--- config.mk ---
export PLATFORM = asap7
export DESIGN_NAME = flag_seq_detector
export DESIGN_NICKNAME = d
export VERILOG_FILES = /design/src/rtl/flag_seq_detector.sv
export SDC_FILE = /design/constraint.sdc
export NUM_CORES = 1
export LEC_CHECK = 0
export BUFFER_PORTS_ARGS = -buffer_cell BUFx2_ASAP7_75t_R
export CAP_MARGIN = 20
export CORE_MARGIN = 1.2
export CORE_UTILIZATION = 45
export CORNER = BC
export CTS_CLUSTER_DIAMETER = 25
export DETAILED_ROUTE_END_ITERATION = 10
export PLACE_DENSITY = 0.68
export SETUP_SLACK_MARGIN = 15.0
export SLEW_MARGIN = 10
export SYNTH_ARGS = -nofsm -noshare
export SYNTH_HDL_FRONTEND = slang
export SYNTH_SLANG_ARGS = --single-unit
--- constraint.sdc ---
# times in ps, capacitances in fF
create_clock -name Clk -period 270 [get_ports Clk]
set_input_delay 54 -clock Clk [delete_from_list [all_inputs] [get_ports Clk]]
set_output_delay 54 -clock Clk [all_outputs]
set_load 1 [all_outputs]
--- src/rtl/flag_seq_detector.sv ---
// Detects the overlapping serial pattern 1-1-0-1 on a sampled flag stream.
// It also counts detections and tracks the current and longest runs of 1s.
module flag_seq_detector #(
    parameter int CW = 8,
    parameter int RW = 4
) (
    input  logic          Clk,
    input  logic          Rst,
    input  logic          Din,
    input  logic          En,
    input  logic          Clr,
    output logic          Det,
    output logic [CW-1:0] Count,
    output logic [RW-1:0] Run,
    output logic [RW-1:0] MaxRun
);

    typedef enum logic [1:0] {
        S0,
        S1,
        S2,
        S3
    } state_t;

    state_t        state_reg;
    logic [RW-1:0] run_next;

    // Run value after the current sample; MaxRun is compared against this
    // value so that it updates in the same cycle as Run.
    always_comb begin
        run_next = '0;
        if (Din) begin
            run_next = (Run == '1) ? Run : Run + 1'b1;
        end
    end

    always_ff @(posedge Clk or posedge Rst) begin
        if (Rst) begin
            state_reg <= S0;
            Det       <= 1'b0;
            Count     <= '0;
            Run       <= '0;
            MaxRun    <= '0;
        end else if (Clr) begin
            state_reg <= S0;
            Det       <= 1'b0;
            Count     <= '0;
            Run       <= '0;
            MaxRun    <= '0;
        end else if (En) begin
            Det <= 1'b0;
            case (state_reg)
                S0: state_reg <= Din ? S1 : S0;
                S1: state_reg <= Din ? S2 : S0;
                S2: state_reg <= Din ? S2 : S3;
                S3: begin
                    if (Din) begin
                        // The trailing 1 of this match seeds the next match.
                        state_reg <= S1;
                        Det       <= 1'b1;
                        if (Count != '1) begin
                            Count <= Count + 1'b1;
                        end
                    end else begin
                        state_reg <= S0;
                    end
                end
                default: state_reg <= S0;
            endcase
            Run <= run_next;
            if (run_next > MaxRun) begin
                MaxRun <= run_next;
            end
        end else begin
            Det <= 1'b0;
        end
    end

endmodule
==> qor.yml, run 1 <==
port_buffers: 21
p_leak_nw: 8.63
rows: 21
root_buffer: "BUFx2"
cts_tree: "built"
clock_path_buffers: 2
die_y_um: 8.35
path_class: "reg2reg"
wl_per_cell_um: 1.49
slew_headroom_pct: 64.0
finalHoldViolations: 0
synth_area_um2: 15.9
critPathLaunchType: "register"
fin_cells: 197
wl_m3_um: 137
cts_max_level: 1
grt_pass1_wl_um: 476
core_um2: 33.4
antenna_left: 0
drive_gt1_share_pct: 31.0
holdBufCountCts: 0
drv_slew: 0
min_period_ps: 210
grt_usage_pct: 5.39
grt_overflow: 0
clk_pin_slew_ps: 23
required_ps: 290
ys_warn_count: 1
max_freq_mhz: 4750
fillers: 188
cts.sinks: 19
setup_viol: 0
rsz0062_at_grt: "no"
power_per_cell_area_nw_per_um2: 7580
largestRegisters: "Count (8), MaxRun (4), Run (4)"
rrSetupSlack_ps: 60
vias_per_cell: 5.73
dieArea_um2: 69.7
cts_buffers: 3
synth-seq-cells: 19
multiInputGateArea_um2: 7.09
regMostFlops: "Count"
end_kind: "register"
syn2layout_area_growth_pct: 21.3
min_period_over_period_pct: 77.9
grt_pass1_vias: 1039
tightest_slew_ps: 115
largest_register_ffs: 8
n_antenna_cell: 0
nNetsFinal: 161
fin_tns_setup_ps: 0
wl_m2_um: 119
maxCapViolCount: 0
synth_largest_area_cell: "DFFASRHQNx1"
synth.area.top_cells: "DFFASRHQNx1 (45%), INVx1 (6.3%), NAND2x1 (4.4%)"
io_pins: 22
cp_data_arrival_time_ps: 231
place_congestion: 0.464
die_w_um: 8.35
synthCells: 116
hold_class: "in2reg"
drt_iter0_drc: 16
vdd_ir_drop_max_mv: 4.69
post-cts-setup-buffer-count: 0
status: "finished clean"
post-place-cells: 193
clk_latency_ps: 34
cts.repair.resized: 0
synth.top_cell.area_share_pct: 45.2
first_pass_iters: 2
drt-total-wl_um: 294
m4_length_um: 23
initial_core_util_pct: 47.7
yosysUniqueCellTypes: 28
vias: 1129
worst-path-max-fanout: 6
yosysSeqAreaShare_pct: 45.2
avgSynthCellArea_um2: 0.137
drc: 0
dpl.hpwl_um: 225
grt_start_max_net_pins: 20
final-seq-area_um2: 7.20
fin_worst_skew_ps: 2.27
top_layer: "M5"
-- final cells by class --
class                      instances  area share [%]
clock buffer                       4            1.51
inverter                          25            5.96
multi-input combinational         67            36.7
sequential                        19            37.3
tap                               42            6.34
tie                               19            4.30
timing repair buffer              21            7.92
-- synth_stat cells (all sizes together) --
cell       instances
INV               25
DFFASRHQN         19
NAND2              8
OR3                7
AO21               6
NOR2               6
OA211              6
OA21               5
AND3               4
AOI21              4
BUF                4
AND2               3
AND4               3
OAI22              3
OR2                3
XNOR2              3
OR4                2
AO221              1
AO31               1
NAND3              1
OAI21              1
TIEHI              1
-- worst paths after layout --
check | start | endpoint | cells past startpoint
hold reg to reg | MaxRun[1] | MaxRun[1] | 1
setup / recovery | Run[1] | MaxRun[2] | 6
min in group asynchronous | Rst | Count[4] | 2
max in group asynchronous | Rst | MaxRun[3] | 2
setup reg to reg | Run[1] | MaxRun[2] | 6
hold / removal | Clr | Count[7] | 2
-- metrics by stage --
step	util, %	power, mW	hold WS, ps	area [µm²]	worst slack (ps)
2_1_floorplan	-	0.0924	39.8	16.7	63.9
3_3_place_gp	57.0	0.0957	41.5	19.0	47.4
3_5_place_dp	57.0	0.0960	41.7	19.0	44.5
4_1_cts	57.9	0.147	30.1	19.3	60.5
5_1_grt	57.9	0.151	31.1	19.3	54.1
6_report	57.9	0.146	29.6	19.3	59.6
-- power by group --
| group | total, mW | internal [mW] | switching [mW] |
|---|---|---|---|
| logic | 0.0274 | 0.0102 | 0.0172 |
| registers | 0.0666 | 0.0630 | 0.00356 |
| clock network | 0.0525 | 0.0198 | 0.0326 |
| total | 0.146 | 0.0931 | 0.0534 |
-- cell usage in the layout (no fill, tap or decap), types with 5 or more instances in the layout --
cell         synthesis  final
BUFx2                2     25
INVx1               23     23
DFFASRHQNx1         19     19
TIEHIx1              1     19
NAND2x1              8      8
OR3x1                7      7
NOR2x1               6      6
OA211x2              6      6
AO21x1               5      5
OA21x2               5      5
-- worst max-delay path, stage by stage, from the launching register on --
cell	delay (ps)
DFFASRHQNx1	61
OR2x2	28
OR3x1	27
AND4x1	16
AO221x1	26
AO21x1	25
OAI22x1	14
-- per-layer routing --
layer	global-route usage, %	vias up
M7	0	-
M5	1.68	0
M3	10.6	53
M1	-	435
M6	0	0
M2	12.3	626
M4	1.80	15
-- cell families after synthesis --
group           count (synthesis)  share of synthesized area [%]
buf+inv                        29                           9.98
compound gates                 27                           19.8
flops                          19                           45.2
other cells                     1                          0.275
xor+xnor                        3                           3.11
simple gates                   37                           21.6
Power figures use the tool's default switching activity.
==> run 2: changes to the inputs <==
--- a/config.mk
+++ b/config.mk
@@ -12,7 +12,7 @@
 export CORNER = BC
 export CTS_CLUSTER_DIAMETER = 25
 export DETAILED_ROUTE_END_ITERATION = 10
-export PLACE_DENSITY = 0.68
+export PLACE_DENSITY = 0.7
 export SETUP_SLACK_MARGIN = 15.0
 export SLEW_MARGIN = 10
 export SYNTH_ARGS = -nofsm -noshare
==> constraint.sdc (replaced) <==
# times in ps, capacitances in fF
create_clock -name Clk -period 170 [get_ports Clk]
set_input_delay 34 -clock Clk [delete_from_list [all_inputs] [get_ports Clk]]
set_output_delay 34 -clock Clk [all_outputs]
set_load 1 [all_outputs]
==> qor.yml, run 2 (synthesis gave the netlist of run 1 again) <==
status: "complete, but fails checks"
violations: "negative setup slack"
cp_data_arrival_time_ps: 203  # -27 ps
port_buffers: 21  # unchanged
dpl.hpwl_um: 236  # +4.7%
die_y_um: 8.35  # unchanged
cts.sinks: 19  # unchanged
r2r-start: "Run[0]"
dieArea_um2: 69.7  # unchanged
holdBufCountCts: 0  # unchanged
grt_util_m3_pct: 12.0  # +1.4 points
core_um2: 33.4  # unchanged
die_w_um: 8.35  # unchanged
drt-total-wl_um: 309  # +5.1%
hp-start: "Clr"
p_comb_share_pct: 24.2  # +5.5 points
total_power_mw: 0.247  # +68%
antenna_left: 0  # unchanged
path_class: "reg2reg"
cts_max_level: 1  # unchanged
root_buffer: "BUFx2"
clk_latency_ps: 34  # about the same
io_pins: 22  # unchanged
intPower_mw: 0.158  # +70%
hold_class: "in2reg"
final-seq-area_um2: 7.20  # unchanged
clk_pin_slew_ps: 24  # about the same
drv_slew: 0  # unchanged
critPathSlowestCell: "DFFASRHQNx1"
vias_per_cell: 5.54  # -3.3%
use_m4_pct: 1.20  # -0.60 points
grtUsagem2_pct: 12.2  # -0.10 points
drt_iter0_drc: 30  # +14
mostFrequentLayoutCell: "BUFx3"
min_period_ps: 181  # -29.6 ps
grt-busiest-layer: "M2"
critical_path.top_delay_family: "simple AND/OR/NAND/NOR gates"
cts_buffers: 3  # unchanged
multiInputGateArea_um2: 7.19  # +1.4%
fillers: 208  # +11%
fin_worst_skew_ps: 2.38  # +0.108 ps
max_freq_mhz: 5530  # +16%
slew_headroom_pct: 64.0  # about the same
post-place-cells: 214  # +11%
tightest_slew_ps: 115  # -0.0899 ps
vdd_ir_drop_max_mv: 8.41  # +79%
cp_num_buf_inv: 0  # unchanged
power_per_cell_area_nw_per_um2: 11000  # +46%
clock_path_buffers: 2  # unchanged
drive_gt1_share_pct: 48.1  # +17 points
grt_start_max_net_pins: 20  # unchanged
setup_viol: 4  # +4
placed_area_um2: 20.9  # +10%
vias: 1258  # +11%
final_cell_mix: "BUFx3 (36), DFFASRHQNx1 (19), TIEHIx1 (19), BUFx2 (18), INVx1 (16)"
path_depth: 6  # unchanged
place_congestion: 0.486  # +4.7%
rsz0062_at_grt: "yes"
critPathMaxStageDelay_ps: 46  # -15 ps
finalHoldViolations: 0  # unchanged
worst-path-max-fanout: 3  # -3
rr_worst_depth: 6  # unchanged
initial_core_util_pct: 47.7  # unchanged
p_leak_nw: 13.2  # +53%
fin_cells: 227  # +15%
stdcell_area_um2: 22.4  # +16%
regMostFlops: "Count"
whs_ps: 9.79  # -19.8 ps
grt_pass1_vias: 1233  # +19%
fin_ws_ps: -10.9  # -70.4 ps
grt_usage_pct: 5.76  # +0.37 points
critPathLaunchType: "register"
drc: 0  # unchanged
switching_share_pct: 35.8  # -0.64 points
largestRegisters: "Count (8), MaxRun (4), Run (4)"
required_ps: 193  # -98 ps
hold_path_depth: 2  # unchanged
first_pass_iters: 4  # +2
rows: 21  # unchanged
cts_tree: "built"
n_antenna_cell: 0  # unchanged
sequentialPowerShare_pct: 41.8  # -3.7 points
maxCapViolCount: 0  # unchanged
fin_tns_setup_ps: -35.5  # -35.5 ps
grt_overflow: 0  # unchanged
min_period_over_period_pct: 106  # +28 points
cp_cell_sequence: "OR2x2, OR3x1, AND4x1, AO221x1, AO21x2, OAI22x1"
switchingPower_mw: 0.0884  # +65%
largest_register_ffs: 8  # unchanged
grt_pass1_wl_um: 512  # +7.6%
wl_per_cell_um: 1.36  # -8.8%
end_kind: "register"
p_clk_share_pct: 34.0  # -1.8 points
startpoint: "Run[0]"
post-place-ws_ps: -10.4  # -54.9 ps
final_core_util_pct: 67.0  # +9.1 points
nNetsFinal: 191  # +19%
syn2layout_area_growth_pct: 40.4
==> run 2: cell count changes in the layout (fill, tap and decap cells not counted), sizes merged <==
cell	delta
BUF	+30
==> run 2: final timing paths <==
check | to | slack [ps]
worst max-delay path | MaxRun[0] | -11
worst min-delay path | MaxRun[3] | 10
worst max register to register | MaxRun[0] | -11
worst min register to register | MaxRun[1] | 42
max in group asynchronous | MaxRun[0] | 127
min in group asynchronous | Count[0] | 24
==> run 2: final cells by class <==
type	instances	share of cell area (%)
sequential	19	32.2
multi-input combinational	67	32.2
timing repair buffer	51	19.3
inverter	25	5.81
tap	42	5.48
tie	19	3.72
clock buffer	4	1.30
==> run 2: power groups by stage <==
| stage | logic, mW | clock network (mW) | registers (mW) |
|---|---|---|---|
| floorplan | 0.0411 | 0 | 0.108 |
| global placement | 0.0536 | 0 | 0.106 |
| detailed placement | 0.0541 | 0 | 0.106 |
| CTS | 0.0573 | 0.0862 | 0.103 |
| global route | 0.0629 | 0.0898 | 0.103 |
| finish | 0.0597 | 0.0839 | 0.103 |
==> run 2: repair_timing <==
action,CTS,global route
hold endpoints to repair,0,0
endpoints found under the setup margin,18,20
setup buffers,7,2
pin swaps,7,10
gates resized for setup,5,13
==> run 2: routing by layer <==
| layer | part of all wire (%) | wire (µm) | vias to the layer above |
|---|---|---|---|
| M3 | 53 | 163 | 62 |
| M1 | - | - | 496 |
| M7 | 0 | 0 | - |
| M2 | 35 | 108 | 686 |
| M5 | 3.9 | 12 | 0 |
| M6 | 0 | 0 | 0 |
| M4 | 8.1 | 25 | 14 |
==> run 3: changes to the inputs <==
--- a/config.mk
+++ b/config.mk
@@ -13,6 +13,7 @@
 export CTS_CLUSTER_DIAMETER = 25
 export DETAILED_ROUTE_END_ITERATION = 10
 export PLACE_DENSITY = 0.7
+export REMOVE_ABC_BUFFERS = 1
 export SETUP_SLACK_MARGIN = 15.0
 export SLEW_MARGIN = 10
 export SYNTH_ARGS = -nofsm -noshare
==> qor.yml, run 3 (synthesis gave the netlist of run 1 again) <==
holdPathEnd: "Count[7]"
max_freq_mhz: 5560  # +0.56%
min_period_over_period_pct: 106  # -0.60 points
startpoint: "Run[0]"
final_cell_mix: "BUFx3 (41), DFFASRHQNx1 (19), TIEHIx1 (19), INVx1 (16), BUFx2 (15)"
cts_buffers: 3  # unchanged
finalHoldViolations: 0  # unchanged
grt_start_max_net_pins: 20  # unchanged
port_buffers: 21  # unchanged
hold_class: "in2reg"
first_pass_iters: 2  # -2
vdd_ir_drop_max_mv: 8.08  # -3.9%
mostFrequentLayoutCell: "BUFx3"
nNetsFinal: 197  # +3.1%
r2r-end: "MaxRun[0]"
drc: 0  # unchanged
power_per_cell_area_nw_per_um2: 12300  # +11%
drt_iter0_drc: 23  # -23%
dieArea_um2: 69.7  # unchanged
grt_overflow: 0  # unchanged
post-place-ws_ps: -12.5  # -2.12 ps
stdcell_area_um2: 23.1  # +3.5%
worst-path-max-fanout: 3  # unchanged
die_y_um: 8.35  # unchanged
clock_path_buffers: 2  # unchanged
violations: "negative setup slack"
p_leak_nw: 14.5  # +10%
io_pins: 22  # unchanged
place_congestion: 0.467  # -4.0%
rrSetupSlack_ps: -10  # about the same
dpl.hpwl_um: 237  # +0.64%
clk_pin_slew_ps: 26  # +2 ps
maxCapViolCount: 0  # unchanged
hold_path_depth: 2  # unchanged
regMostFlops: "Count"
largestRegisters: "Count (8), MaxRun (4), Run (4)"
fin_ws_ps: -9.85  # +1.01 ps
drt-total-wl_um: 308  # -0.32%
largest_register_ffs: 8  # unchanged
drive_gt1_share_pct: 48.7  # +0.58 points
initial_core_util_pct: 47.7  # unchanged
end_kind: "register"
min_period_ps: 180  # -1.01 ps
vias: 1270  # +0.95%
wl_per_cell_um: 1.32  # -2.9%
status: "complete, but fails checks"
cts.sinks: 19  # unchanged
slew_headroom_pct: 64.3  # +0.27 points
r2r-start: "Run[0]"
rsz0062_at_grt: "yes"
cts_max_level: 1  # unchanged
placed_area_um2: 21.0  # +0.14%
cp_data_arrival_time_ps: 203  # about the same
n_antenna_cell: 0  # unchanged
grt_usage_pct: 5.75  # -0.011 points
drv_slew: 0  # unchanged
hp-start: "Clr"
antenna_left: 0  # unchanged
total_power_mw: 0.285  # +15%
tightest_slew_ps: 114  # -0.877 ps
vias_per_cell: 5.45  # -1.6%
fillers: 181  # -13%
setup_viol: 4  # unchanged
core_um2: 33.4  # unchanged
grt_pass1_vias: 1201  # -2.6%
grt_pass1_wl_um: 506  # -1.2%
clk_latency_ps: 34  # about the same
path_class: "reg2reg"
critPathLaunchType: "register"
cts_tree: "built"
fin_worst_skew_ps: 2.98  # +0.600 ps
syn2layout_area_growth_pct: 45.3
required_ps: 193  # about the same
holdBufCountCts: 0  # unchanged
die_w_um: 8.35  # unchanged
final-seq-area_um2: 7.20  # unchanged
multiInputGateArea_um2: 7.12  # -1.0%
rr_worst_depth: 6  # unchanged
rows: 21  # unchanged
root_buffer: "BUFx2"
## run 3: changes by cell type in the layout (fill, tap and decap cells not counted), sizes merged
| cell | before | now |
|---|---|---|
| BUF | 55 | 61 |
## run 3: worst max path at each step
stage               cells past startpoint  slack [ps]        end
global placement                        6         -10  MaxRun[2]
CTS                                     6          -9  MaxRun[0]
finish                                  6         -10  MaxRun[0]
floorplan                               6         -25  MaxRun[2]
global route                            6         -16  MaxRun[2]
detailed placement                      7         -13   Count[5]
## run 3: cell type report
class                           instances  share of cell area (%)
Clock buffer                            4                    1.95
Sequential cell                        19                    31.1
Tie cell                               19                    3.59
Inverter                               25                    5.48
Timing Repair Buffer                   57                    21.8
Tap cell                               42                    5.29
Multi-Input combinational cell         67                    30.7
## run 3: power by group
part           internal, mW  switching, mW  total, mW  leakage (nW)
clock                0.0636         0.0541      0.118         0.359
combinational        0.0304         0.0337     0.0641          12.2
sequential            0.100        0.00292      0.103          1.92
## run 3: worst max-delay path: stages, from the launching register on
cell	delay, ps
DFFASRHQNx1	46
OR2x2	21
OR3x1	26
AND4x1	15
AO221x1	26
AO21x2	23
OAI22x1	11
## run 3: timing repair
item,in CTS,in global routing
resized for setup,8,15
endpoints found under the setup margin,17,23
setup buffers,8,6
pin swaps,14,7
gates cloned,0,0
endpoints found under the hold margin,0,0
## run 3: stage by stage
step	hold WS (ps)	util (%)	TNS, ps	instances
floorplan	28.0	-	-98.2	130
finish	8.87	69.3	-33.3	233
detailed placement	44.9	62.8	-50.3	215
CTS	8.18	66.7	-30.4	227
global placement	43.5	62.8	-43.0	215
global route	7.30	69.3	-60.3	233
## run 3: routing by layer
metal,GRT usage (%),wire (µm),up-vias
M6,0,0,0
M7,0,0,-
M3,11.1,150,64
M2,13.2,118,682
M1,-,-,507
M5,2.18,11,0
M4,1.74,28,17
